[src/rtl/uart_multi_ch_driver.sv]
// uart_multi_ch_driver
// Receives 8N1 bytes from the host, decodes two-byte commands and drives NUM_CH
// independent outputs that can be set, cleared, toggled or pulsed for a
// programmed time.
//
// Ports:
//   sys_clk       system clock
//   sys_rst_n     asynchronous active-low reset
//   serial_rx_in  UART RX line, idle high, asynchronous to sys_clk
//   ch_out        registered channel outputs
//   cmd_valid     one-cycle strobe: command executed
//   cmd_err       one-cycle strobe: command discarded
//   frame_err     one-cycle strobe: stop bit sampled low, byte dropped
module uart_multi_ch_driver #(
  parameter int unsigned CLKS_PER_BIT = 87,
  parameter int unsigned NUM_CH       = 4,
  parameter int unsigned PULSE_UNIT   = 10000,
  parameter int unsigned TIMEOUT_BITS = 20
) (
  input  logic              sys_clk,
  input  logic              sys_rst_n,
  input  logic              serial_rx_in,
  output logic [NUM_CH-1:0] ch_out,
  output logic              cmd_valid,
  output logic              cmd_err,
  output logic              frame_err
);

  localparam int unsigned BitCntW = $clog2(CLKS_PER_BIT);
  localparam int unsigned HalfBit = CLKS_PER_BIT / 2;
  localparam int unsigned ToLimit = TIMEOUT_BITS * CLKS_PER_BIT;
  localparam int unsigned ToCntW  = $clog2(ToLimit + 1);
  localparam int unsigned PscW    = (PULSE_UNIT > 1) ? $clog2(PULSE_UNIT) : 1;

  typedef enum logic [1:0] {StIdle, StStart, StData, StStop} rx_state_e;
  typedef enum logic {StWaitB0, StWaitB1} ps_state_e;

  // ---------------- RX path ----------------
  logic               r_rx_meta, r_rx_sync, r_rx_prev;
  rx_state_e          r_rx_state;
  logic [BitCntW-1:0] r_bit_cnt;
  logic [2:0]         r_bit_idx;
  logic [7:0]         r_rx_shift;
  logic               r_byte_done, r_frame_err;

  logic w_start_det, w_bit_end, w_frame_set, w_rx_busy;

  assign w_start_det = (r_rx_state == StIdle) && r_rx_prev && !r_rx_sync;
  assign w_bit_end   = (r_bit_cnt == BitCntW'(CLKS_PER_BIT - 1));
  assign w_frame_set = (r_rx_state == StStop) && w_bit_end && !r_rx_sync;
  assign w_rx_busy   = (r_rx_state != StIdle) || w_start_det;

  // Synchroniser and edge history reset low: after reset the line has to be
  // seen high before a falling edge can register as a start bit.
  always_ff @(posedge sys_clk or negedge sys_rst_n) begin
    if (!sys_rst_n) begin
      r_rx_meta <= 1'b0;
      r_rx_sync <= 1'b0;
      r_rx_prev <= 1'b0;
    end else begin
      r_rx_meta <= serial_rx_in;
      r_rx_sync <= r_rx_meta;
      r_rx_prev <= r_rx_sync;
    end
  end

  always_ff @(posedge sys_clk or negedge sys_rst_n) begin
    if (!sys_rst_n) begin
      r_rx_state  <= StIdle;
      r_bit_cnt   <= '0;
      r_bit_idx   <= '0;
      r_rx_shift  <= '0;
      r_byte_done <= 1'b0;
      r_frame_err <= 1'b0;
    end else begin
      r_byte_done <= 1'b0;
      r_frame_err <= 1'b0;
      case (r_rx_state)
        StIdle: begin
          if (w_start_det) begin
            r_rx_state <= StStart;
            r_bit_cnt  <= '0;
          end
        end
        StStart: begin
          if (r_bit_cnt == BitCntW'(HalfBit - 1)) begin
            r_bit_cnt <= '0;
            r_bit_idx <= '0;
            // A start bit that is gone by mid-bit was a glitch.
            r_rx_state <= r_rx_sync ? StIdle : StData;
          end else begin
            r_bit_cnt <= r_bit_cnt + BitCntW'(1);
          end
        end
        StData: begin
          if (w_bit_end) begin
            r_bit_cnt  <= '0;
            r_rx_shift <= {r_rx_sync, r_rx_shift[7:1]};
            if (r_bit_idx == 3'd7) r_rx_state <= StStop;
            else                   r_bit_idx  <= r_bit_idx + 3'd1;
          end else begin
            r_bit_cnt <= r_bit_cnt + BitCntW'(1);
          end
        end
        StStop: begin
          if (w_bit_end) begin
            r_bit_cnt  <= '0;
            r_rx_state <= StIdle;
            if (r_rx_sync) r_byte_done <= 1'b1;
            else           r_frame_err <= 1'b1;
          end else begin
            r_bit_cnt <= r_bit_cnt + BitCntW'(1);
          end
        end
        default: r_rx_state <= StIdle;
      endcase
    end
  end

  // ---------------- Command parser ----------------
  ps_state_e         r_ps_state;
  logic [2:0]        r_op, r_ch;
  logic [ToCntW-1:0] r_to_cnt;
  logic              r_cmd_valid, r_cmd_err;

  logic w_allclr, w_op_bad, w_ch_bad, w_b1_done, w_exec;

  assign w_allclr  = (r_op == 3'b111);
  assign w_op_bad  = r_op[2] && !w_allclr;
  assign w_ch_bad  = ({29'd0, r_ch} >= NUM_CH);
  assign w_b1_done = (r_ps_state == StWaitB1) && r_byte_done;
  assign w_exec    = w_b1_done && (w_allclr || (!w_op_bad && !w_ch_bad));

  always_ff @(posedge sys_clk or negedge sys_rst_n) begin
    if (!sys_rst_n) begin
      r_ps_state  <= StWaitB0;
      r_op        <= '0;
      r_ch        <= '0;
      r_to_cnt    <= '0;
      r_cmd_valid <= 1'b0;
      r_cmd_err   <= 1'b0;
    end else begin
      r_cmd_valid <= 1'b0;
      r_cmd_err   <= 1'b0;
      case (r_ps_state)
        StWaitB0: begin
          if (r_byte_done) begin
            r_op       <= r_rx_shift[7:5];
            r_ch       <= r_rx_shift[2:0];
            r_ps_state <= StWaitB1;
            // Counts cycles since byte0's byte_done, which is already one.
            r_to_cnt   <= ToCntW'(1);
          end
        end
        StWaitB1: begin
          // frame_set fires on the same edge that registers frame_err, so
          // cmd_err and frame_err appear together.
          if (w_frame_set) begin
            r_cmd_err  <= 1'b1;
            r_ps_state <= StWaitB0;
          end else if (r_byte_done) begin
            r_cmd_valid <= w_exec;
            r_cmd_err   <= !w_exec;
            r_ps_state  <= StWaitB0;
          end else if (w_rx_busy) begin
            r_to_cnt <= '0;
          end else if (r_to_cnt == ToCntW'(ToLimit - 1)) begin
            r_cmd_err  <= 1'b1;
            r_ps_state <= StWaitB0;
          end else begin
            r_to_cnt <= r_to_cnt + ToCntW'(1);
          end
        end
        default: r_ps_state <= StWaitB0;
      endcase
    end
  end

  // ---------------- Channel outputs and pulse engines ----------------
  logic [NUM_CH-1:0] r_ch_out, r_pls_active;
  logic [PscW-1:0]   r_psc   [NUM_CH];
  logic [7:0]        r_units [NUM_CH];

  always_ff @(posedge sys_clk or negedge sys_rst_n) begin
    if (!sys_rst_n) begin
      r_ch_out     <= '0;
      r_pls_active <= '0;
      for (int i = 0; i < NUM_CH; i++) begin
        r_psc[i]   <= '0;
        r_units[i] <= '0;
      end
    end else begin
      for (int i = 0; i < NUM_CH; i++) begin
        if (r_pls_active[i]) begin
          if (r_psc[i] == PscW'(PULSE_UNIT - 1)) begin
            r_psc[i]   <= '0;
            r_units[i] <= r_units[i] - 8'd1;
            if (r_units[i] == 8'd1) begin
              r_ch_out[i]     <= 1'b0;
              r_pls_active[i] <= 1'b0;
            end
          end else begin
            r_psc[i] <= r_psc[i] + PscW'(1);
          end
        end
        // Written after the expiry logic so a command on the expiry edge wins.
        if (w_exec && (w_allclr || (r_ch == 3'(i)))) begin
          r_pls_active[i] <= 1'b0;
          if (w_allclr) begin
            r_ch_out[i] <= 1'b0;
          end else begin
            case (r_op[1:0])
              2'b00: r_ch_out[i] <= 1'b0;
              2'b01: r_ch_out[i] <= 1'b1;
              2'b10: r_ch_out[i] <= ~r_ch_out[i];
              default: begin
                if (r_rx_shift == 8'd0) begin
                  r_ch_out[i] <= 1'b0;
                end else begin
                  r_ch_out[i]     <= 1'b1;
                  r_pls_active[i] <= 1'b1;
                  r_psc[i]        <= '0;
                  r_units[i]      <= r_rx_shift;
                end
              end
            endcase
          end
        end
      end
    end
  end

  assign ch_out    = r_ch_out;
  assign cmd_valid = r_cmd_valid;
  assign cmd_err   = r_cmd_err;
  assign frame_err = r_frame_err;

endmodule

[config.mk]
export PLATFORM = ihp-sg13g2
export DESIGN_NAME = uart_multi_ch_driver
export DESIGN_NICKNAME = d
export VERILOG_FILES = /design/src/rtl/uart_multi_ch_driver.sv
export SDC_FILE = /design/constraint.sdc
export NUM_CORES = 1
export LEC_CHECK = 0
export ABC_AREA = 1
export BUFFER_PORTS_ARGS = -buffer_cell sg13g2_buf_4
export CAP_MARGIN = 5
export CORE_MARGIN = 24
export CORE_UTILIZATION = 55
export DETAILED_ROUTE_END_ITERATION = 16
export GPL_TIMING_DRIVEN = 0
export PLACE_DENSITY = 0.74
export SLEW_MARGIN = 20
export SYNTH_ARGS = -nofsm -noshare
export SYNTH_HDL_FRONTEND = slang
export SYNTH_SLANG_ARGS = --single-unit
[constraint.sdc]
create_clock -name sys_clk -period 4.4 [get_ports sys_clk]
set_clock_uncertainty 0.1 [all_clocks]
set_input_delay 0.88 -clock sys_clk [delete_from_list [all_inputs] [get_ports sys_clk]]
set_output_delay 0.88 -clock sys_clk [all_outputs]
set_load 0.03 [all_outputs]
[ihp-sg13g2_excerpts/config.mk]
# From ihp-sg13g2/config.mk (excerpt)
# A value set with ?= is a default, which the design's own settings replace.
export DONT_USE_CELLS += \
sg13g2_lgcp_1 \
sg13g2_sighold \
sg13g2_slgcp_1 \
sg13g2_dfrbp_2
export MIN_ROUTING_LAYER    ?= Metal2
export MAX_ROUTING_LAYER    ?= Metal5
[ihp-sg13g2_excerpts/tech.lef]
# From ihp-sg13g2/lef/sg13g2_tech.lef (excerpt)
LAYER Metal2
  TYPE ROUTING ;
  DIRECTION VERTICAL ;
  PITCH 0.48 ;
  WIDTH 0.20 ;
END Metal2
LAYER Metal3
  TYPE ROUTING ;
  DIRECTION HORIZONTAL ;
  PITCH 0.42 ;
  WIDTH 0.20 ;
END Metal3
LAYER Metal4
  TYPE ROUTING ;
  DIRECTION VERTICAL ;
  PITCH 0.48 ;
  WIDTH 0.20 ;
END Metal4
LAYER Metal5
  TYPE ROUTING ;
  DIRECTION HORIZONTAL ;
  PITCH 0.42 ;
  WIDTH 0.20 ;
END Metal5
# From ihp-sg13g2/lef/sg13g2_stdcell.lef (excerpt)
SITE CoreSite
  CLASS CORE ;
  SIZE 0.48 BY 3.78 ;
END CoreSite
[ihp-sg13g2_excerpts/setRC.tcl]
# From ihp-sg13g2/setRC.tcl (excerpt)
# Resistance in kohm and capacitance in pF, per um of wire. Final timing uses extracted values instead.
set_layer_rc -layer Metal2 -resistance 2.53519E-03 -capacitance 1.69121E-04
set_layer_rc -layer Metal3 -resistance 1.54329E-03 -capacitance 1.82832E-04
set_layer_rc -layer Metal4 -resistance 6.31424E-04 -capacitance 1.66454E-04
set_layer_rc -layer Metal5 -resistance 6.84051E-04 -capacitance 8.57431E-05
set_wire_rc -signal -resistance 2.07259E-03 -capacitance 1.73072E-04
set_wire_rc -clock -resistance 2.48603E-03 -capacitance 1.44812E-04
[ihp-sg13g2_excerpts/cells.lib]
/* Excerpt of the cell library that the flow read, with its values unchanged. It holds, for a
   selection of cell families, the type with the most instances after synthesis. Some cells of the
   worst setup path after synthesis are included. Delay tables are given for some arcs of that path,
   cut to the rows and columns near its slews and loads. Further tables are examples, with their
   first few index points only. Other cells, attributes and tables are omitted. */
/* ihp-sg13g2/lib/sg13g2_stdcell_typ_1p20V_25C.lib */
library (sg13g2_stdcell_typ_1p20V_25C) {
  delay_model : table_lookup;
  capacitive_load_unit (1,pf);
  leakage_power_unit : "1pW";
  time_unit : "1ns";
  voltage_unit : "1V";
  input_threshold_pct_fall : 50;
  input_threshold_pct_rise : 50;
  nom_temperature : 25;
  nom_voltage : 1.2;
  output_threshold_pct_fall : 50;
  output_threshold_pct_rise : 50;
  slew_lower_threshold_pct_fall : 20;
  slew_lower_threshold_pct_rise : 20;
  slew_upper_threshold_pct_fall : 80;
  slew_upper_threshold_pct_rise : 80;
  operating_conditions (sg13g2_stdcell_typ_1p20V_25C) {
    process : 1;
    temperature : 25;
    voltage : 1.2;
  }
  power_lut_template (POWER_7x7ds1) {
    variable_1 : input_transition_time;
    variable_2 : total_output_net_capacitance;
  }
  lu_table_template (TIMING_DELAY_7x7ds1) {
    variable_1 : input_net_transition;
    variable_2 : total_output_net_capacitance;
  }
  power_lut_template (passive_POWER_7x1ds1) {
    variable_1 : input_transition_time;
  }
  cell (sg13g2_buf_8) {
    area : 23.5872;
    pin (X) {
      direction : "output";
      function : "A";
      max_capacitance : 2.4;
      timing () {
        related_pin : "A";
        timing_sense : positive_unate;
        timing_type : combinational;
        cell_rise (TIMING_DELAY_7x7ds1) {
          index_1 ("0.0186, 0.0966");
          index_2 ("0.001, 0.1872, 0.312");
          values ( \
            "0.0558704, 0.128711, 0.172578", \
            "0.0936785, 0.167695, 0.211413" \
          );
        }
      }
    }
    pin (A) {
      direction : "input";
      capacitance : 0.00856578;
    }
  }
  cell (sg13g2_dfrbpq_1) {
    area : 48.9888;
    cell_leakage_power : 510.516;
    pin (Q) {
      direction : "output";
      function : "IQ";
      max_capacitance : 0.3;
      timing () {
        related_pin : "CLK";
        timing_sense : non_unate;
        timing_type : rising_edge;
        cell_rise (TIMING_DELAY_7x7ds1) {
          index_1 ("0.0186, 0.0966, 0.174");
          index_2 ("0.001, 0.0234, 0.039");
          values ( \
            "0.156312, 0.221556, 0.264872", \
            "0.193883, 0.259702, 0.303134", \
            "0.219552, 0.28525, 0.328671" \
          );
        }
      }
    }
    pin (CLK) {
      direction : "input";
      capacitance : 0.00276968;
      internal_power () {
        rise_power (passive_POWER_7x1ds1) {
          index_1 ("0.0186, 0.0966");
          values ( \
            "0.0110468, 0.0106605" \
          );
        }
      }
    }
    pin (D) {
      direction : "input";
      capacitance : 0.00141962;
    }
    pin (RESET_B) {
      direction : "input";
      capacitance : 0.00508666;
    }
    ff (IQ,IQN) {
      clear : "RESET_B'";
      clocked_on : "CLK";
      next_state : "D";
    }
  }
  cell (sg13g2_inv_1) {
    area : 5.4432;
    cell_leakage_power : 63.0032;
    pin (Y) {
      direction : "output";
      function : "!(A)";
      max_capacitance : 0.3;
    }
    pin (A) {
      direction : "input";
      capacitance : 0.00286745;
    }
  }
  cell (sg13g2_nand2_1) {
    area : 7.2576;
    cell_leakage_power : 81.2456;
    pin (Y) {
      direction : "output";
      function : "!(A*B)";
      max_capacitance : 0.3;
      internal_power () {
        related_pin : "B";
        rise_power (POWER_7x7ds1) {
          index_1 ("0.0186, 0.0966, 0.174");
          index_2 ("0.001, 0.0234");
          values ( \
            "0.00191815, 0.00206323", \
            "0.00176814, 0.00192937", \
            "0.00188254, 0.00186873" \
          );
        }
      }
    }
    pin (A) {
      direction : "input";
      capacitance : 0.00288593;
    }
    pin (B) {
      direction : "input";
      capacitance : 0.00297812;
    }
  }
  cell (sg13g2_nand2_2) {
    area : 10.8864;
    pin (Y) {
      direction : "output";
      function : "!(A*B)";
      max_capacitance : 0.6;
      timing () {
        related_pin : "A";
        timing_sense : negative_unate;
        timing_type : combinational;
        cell_fall (TIMING_DELAY_7x7ds1) {
          index_1 ("0.0966, 0.174, 0.3294");
          index_2 ("0.001, 0.0468");
          values ( \
            "0.0486642, 0.169885", \
            "0.0604594, 0.205843", \
            "0.0763355, 0.262417" \
          );
        }
      }
    }
    pin (A) {
      direction : "input";
      capacitance : 0.00559162;
    }
    pin (B) {
      direction : "input";
      capacitance : 0.00571313;
    }
  }
  cell (sg13g2_nand3_1) {
    area : 9.072;
    pin (Y) {
      direction : "output";
      function : "!(A*B*C)";
      max_capacitance : 0.3;
      timing () {
        related_pin : "A";
        timing_sense : negative_unate;
        timing_type : combinational;
        cell_fall (TIMING_DELAY_7x7ds1) {
          index_1 ("0.0966, 0.174, 0.3294");
          index_2 ("0.001, 0.0234");
          values ( \
            "0.0694206, 0.217081", \
            "0.0856332, 0.252329", \
            "0.108146, 0.311207" \
          );
        }
      }
    }
    pin (A) {
      direction : "input";
      capacitance : 0.00287977;
    }
    pin (B) {
      direction : "input";
      capacitance : 0.00300949;
    }
    pin (C) {
      direction : "input";
      capacitance : 0.00297917;
    }
  }
  cell (sg13g2_nor2_1) {
    area : 7.2576;
    cell_leakage_power : 82.9235;
    pin (Y) {
      direction : "output";
      function : "!(A+B)";
      max_capacitance : 0.3;
    }
    pin (A) {
      direction : "input";
      capacitance : 0.00304068;
    }
    pin (B) {
      direction : "input";
      capacitance : 0.00291906;
    }
  }
  cell (sg13g2_nor3_2) {
    area : 16.3296;
    pin (Y) {
      direction : "output";
      function : "!(A+B+C)";
      max_capacitance : 0.6;
      timing () {
        related_pin : "C";
        timing_sense : negative_unate;
        timing_type : combinational;
        cell_rise (TIMING_DELAY_7x7ds1) {
          index_1 ("0.0186, 0.0966, 0.174");
          index_2 ("0.001, 0.0468");
          values ( \
            "0.0462979, 0.253526", \
            "0.0695274, 0.282839", \
            "0.0837911, 0.313448" \
          );
        }
      }
    }
    pin (A) {
      direction : "input";
      capacitance : 0.00575969;
    }
    pin (B) {
      direction : "input";
      capacitance : 0.0057518;
    }
    pin (C) {
      direction : "input";
      capacitance : 0.00557185;
    }
  }
  cell (sg13g2_o21ai_1) {
    area : 9.072;
    cell_leakage_power : 126.64;
    pin (Y) {
      direction : "output";
      function : "!((A1+A2)*B1)";
      max_capacitance : 0.3;
    }
    pin (A1) {
      direction : "input";
      capacitance : 0.00337155;
    }
    pin (A2) {
      direction : "input";
      capacitance : 0.0033406;
    }
    pin (B1) {
      direction : "input";
      capacitance : 0.00320963;
    }
  }
}
; Use of the excerpt's cells after synthesis
[synth_cell_usage]
columns = cell_type, count, area_um2
row1 = nand2_1, 146, 1059.6
row2 = dfrbpq_1, 141, 6907.4
row3 = nor2_1, 141, 1023.3
row4 = inv_1, 121, 658.6
row5 = o21ai_1, 73, 662.3
row6 = nand3_1, 45, 408.2
row7 = nand2_2, 17, 185.1
row8 = nor3_2, 10, 163.3
row9 = buf_8, 2, 47.2
row10 = other types (22), 211, 2084.7
row11 = total, 907, 13199.7

; Cell delays on the worst setup path before layout
; Ideal clock, no wire load.
[synth_launch]
path_type = reg-to-reg
launch_clock_arrival_ns = 0.0000
[synth_arcs]
columns = cell_type, pins, edges, input_slew_ns, output_load_pF, arc_delay_ns, t_out_ns
row1 = dfrbpq_1, CLK to Q, rise to rise, 0.0000, 0.0087, 0.1698, 0.1698
row2 = buf_8, A to X, rise to rise, 0.0467, 0.0237, 0.0784, 0.2482
row3 = nand2_2, B to Y, rise to fall, 0.0266, 0.0111, 0.0583, 0.3065
row4 = nor2_2, B to Y, fall to rise, 0.0530, 0.0118, 0.0758, 0.3823
row5 = nand4_1, A to Y, rise to fall, 0.0712, 0.0111, 0.1574, 0.5397
row6 = nor3_2, C to Y, fall to rise, 0.1601, 0.0118, 0.1347, 0.6744
row7 = nand3_1, A to Y, rise to fall, 0.1279, 0.0111, 0.1458, 0.8202
row8 = nor3_2, C to Y, fall to rise, 0.1277, 0.0151, 0.1431, 0.9633
row9 = nand2_2, A to Y, rise to fall, 0.1426, 0.0078, 0.0757, 1.0390
row10 = nand2b_2, B to Y, fall to rise, 0.0562, 0.0027, 0.0321, 1.0711
row11 = nor2b_2, B_N to Y, rise to rise, 0.0248, 0.0014, 0.0828, 1.1539
[synth_capture]
arrival_ns = 1.1539
required_ns = 4.1810
slack_ns = 3.0272

==> reports/metrics.yaml <==
finalNonFillerCells: 1010
ys_seq_area_frac: 0.523
clk_path_buf_depth: 3
layout-area-overhead-vs-synth_pct: 14.7
synth_top_cell_by_area: "dfrbpq_1"
finalNetCount: 1002
postCtsSetupBuffers: 0
fanout_violations: 1
die_h_um: 203
clk_latency_ns: 0.37
dr.pass1.iters: 4
yosysTopAreaCellShare: 0.523
slew_headroom: 0.863
finalMaxSlewViolations: 0
cts_buffers: 49
place_hpwl_um: 14900
num_tap_cells: 0
finalSetupViolations: 0
synth.yosys.warnings: 1
synthTopCellsByArea: "dfrbpq_1 (52%), nand2_1 (8.0%), nor2_1 (7.8%)"
r2r_slack_ns: 2.37
synth_cells: 907
required_ns: 4.54
nFillCells: 1157
io_pins: 10
final_cell_area_um2: 15100
p_total_uw: 3460
wire_per_inst_um: 20.8
crit_fanout: 8
start_util: 0.565
holdPathEnd: "r_rx_sync"
drt-vias-per-instance: 5.95
overflow: 0
violations: "max-fanout violations"
cts_hold_buf: 0
cts_tree: "built"
drive_gt1_frac: 0.109
path_class: "reg2reg"
dr.first_iter.drc_count: 295
die_w_um: 203
syn_area_um2: 13200
yosys.cell_types.count: 31
place.gp.congestion: 0.453
setup_tns_ns: 0
rsz0062_at_grt: "no"
holdPathStages: 0
cts.clk_slew.worst_paths_ns: 0.03
grt_max_degree: 17
antenna_found_initial: 0
min_from: "r_rx_meta"
p_leak_uw: 0.605
hold_violations: 0
place_area_um2: 13600
r2r_end: "r_units[24]"
synth_nets: 910
start_kind: "register"
p_per_area_nw_per_um2: 229
placed_cells: 948
track_usage: 0.0699
worstMarginPinSlew_ns: 0.344
cp.arrival_ns: 2.18
r2r-start: "r_op[2]"
r2r_cells: 15
htree_levels: 5
root_buffer: "buf_8"
min_period_over_period: 0.462
drv_cap: 0
worst_setup_path_end_kind: "register"
final_antenna_net_count: 0
portBuffers: 9
synth_seq_cells: 141
rows: 40
cts_resized: 0
detail_route.wirelength_um: 21000
max_freq_mhz: 492
synth_area_per_cell_um2: 14.6
drc: 0
hold_path_class: "reg2reg"
coreArea_um2: 23400
grt_pass1_wl_um: 35200
status: "finished, violations left"
period_minus_slack_ns: 2.03
grt_pass1_vias: 6027
n_antenna_cell: 0
die_area_um2: 41200
clock_sinks: 141
ir_drop_mv: 5.96
vias: 6009
[cells in the final DEF, fill, tap and decap left out]
cell type	count
a21oi_1	20
nor2b_1	20
buf_16	16
nor3_1	75
nor2_2	4
nand2b_2	1
xnor2_1	4
buf_8	35
nand3_1	45
nor4_2	1
dfrbpq_1	141
a22oi_1	1
a21o_1	6
and4_1	1
inv_2	6
nand4_1	13
nand2_1	146
and2_1	3
buf_4	11
nor4_1	14
nand2b_1	18
inv_1	134
buf_1	36
a21oi_2	1
buf_2	4
nor3_2	10
nand2_2	17
nand3b_1	6
nor2_1	141
o21ai_1	73
nor2b_2	4
and3_1	3
[worst max-delay path, stage by stage, from the launching register on]
cell,delay (ns)
dfrbpq_1,0.22
nand3_1,0.11
buf_4,0.09
buf_1,0.14
o21ai_1,0.08
nand2_1,0.10
inv_2,0.08
nand2_2,0.16
inv_2,0.10
nand2_2,0.06
buf_1,0.15
inv_1,0.07
buf_2,0.09
buf_1,0.18
a21o_1,0.12
o21ai_1,0.04
[state kept, by name (all words and copies together) (netlist names)]
register,cells
r_ch,3
r_bit_idx,3
r_units,32
cmd_valid,1
r_rx_meta,1
r_rx_state,2
r_psc,56
r_rx_shift,8
r_to_cnt,11
r_rx_sync,1
frame_err,1
r_op,3
r_bit_cnt,7
r_byte_done,1
ch_out,4
r_rx_prev,1
r_pls_active,4
cmd_err,1
r_ps_state,1
[synthesized netlist by cell type]
cell type / instances
nor2_1: 141
a21oi_2: 1
nor4_2: 1
and3_1: 3
nand3b_1: 6
nor4_1: 14
buf_1: 4
nand2_2: 17
o21ai_1: 73
and2_1: 3
inv_1: 121
a21oi_1: 20
nand2_1: 146
nor2b_1: 20
a22oi_1: 1
buf_4: 2
nor3_1: 75
dfrbpq_1: 141
nor2_2: 4
nor3_2: 10
nor2b_2: 4
nand3_1: 45
buf_8: 2
and4_1: 1
xnor2_1: 4
buf_2: 4
a21o_1: 6
inv_2: 6
nand2b_2: 1
nand2b_1: 18
nand4_1: 13
[cell type report]
type	instances	area, um2	area share
sequential	141	6910	0.456
multi-input combinational	627	5450	0.360
clock buffer	49	1500	0.0994
inverter	127	702	0.0464
timing repair buffer	41	363	0.0240
buffer	12	142	0.00935
clock inverter	13	70.8	0.00467
[cell families after synthesis]
kind of cell	after synthesis	share of synthesized area
and+or+nand+nor	522	0.337
xor gates and xnor gates	4	0.00440
buffers and inverters	139	0.0639
AOI/OAI and AO/OA	101	0.0716
DFF	141	0.523
[per-stage QoR]
| stage | util | setup slack [ns] | hold WS [ns] |
|---|---|---|---|
| CTS | 0.648 | 2.37 | 0.0979 |
| finish | 0.648 | 2.37 | 0.0928 |
| detailed placement | 0.580 | 2.14 | 0.0866 |
| global route | 0.648 | 2.19 | 0.103 |
| global placement | 0.570 | 2.26 | 0.0847 |
| floorplan | - | 3.03 | 0.0836 |
[where the power goes]
group          total, uW  internal [uW]  switching (uW)
Combinational        109           33.1            75.5
Sequential          1800           1780            14.9
Clock               1550           1090             466
[worst max-delay path by stage]
stage / from / to / slack, ns / cells past startpoint
floorplan: r_pls_active[0] / r_psc[55] / 3.03 / 10
global placement: sys_rst_n / r_psc[48] / 2.26 / 1
detailed placement: sys_rst_n / r_units[3] / 2.14 / 5
CTS: r_op[2] / r_units[24] / 2.37 / 15
global route: r_op[2] / r_units[24] / 2.19 / 15
finish: r_op[2] / r_units[24] / 2.37 / 15
[per-layer routing]
metal | wire (um) | vias up | GRT usage
Metal5 | 6 | - | 0
Metal4 | 361 | 2 | 0.000742
Metal3 | 9040 | 78 | 0.109
Metal2 | 11600 | 2674 | 0.177
Metal1 | - | 3255 | -
No activity file was read; power rests on OpenSTA's default activity.
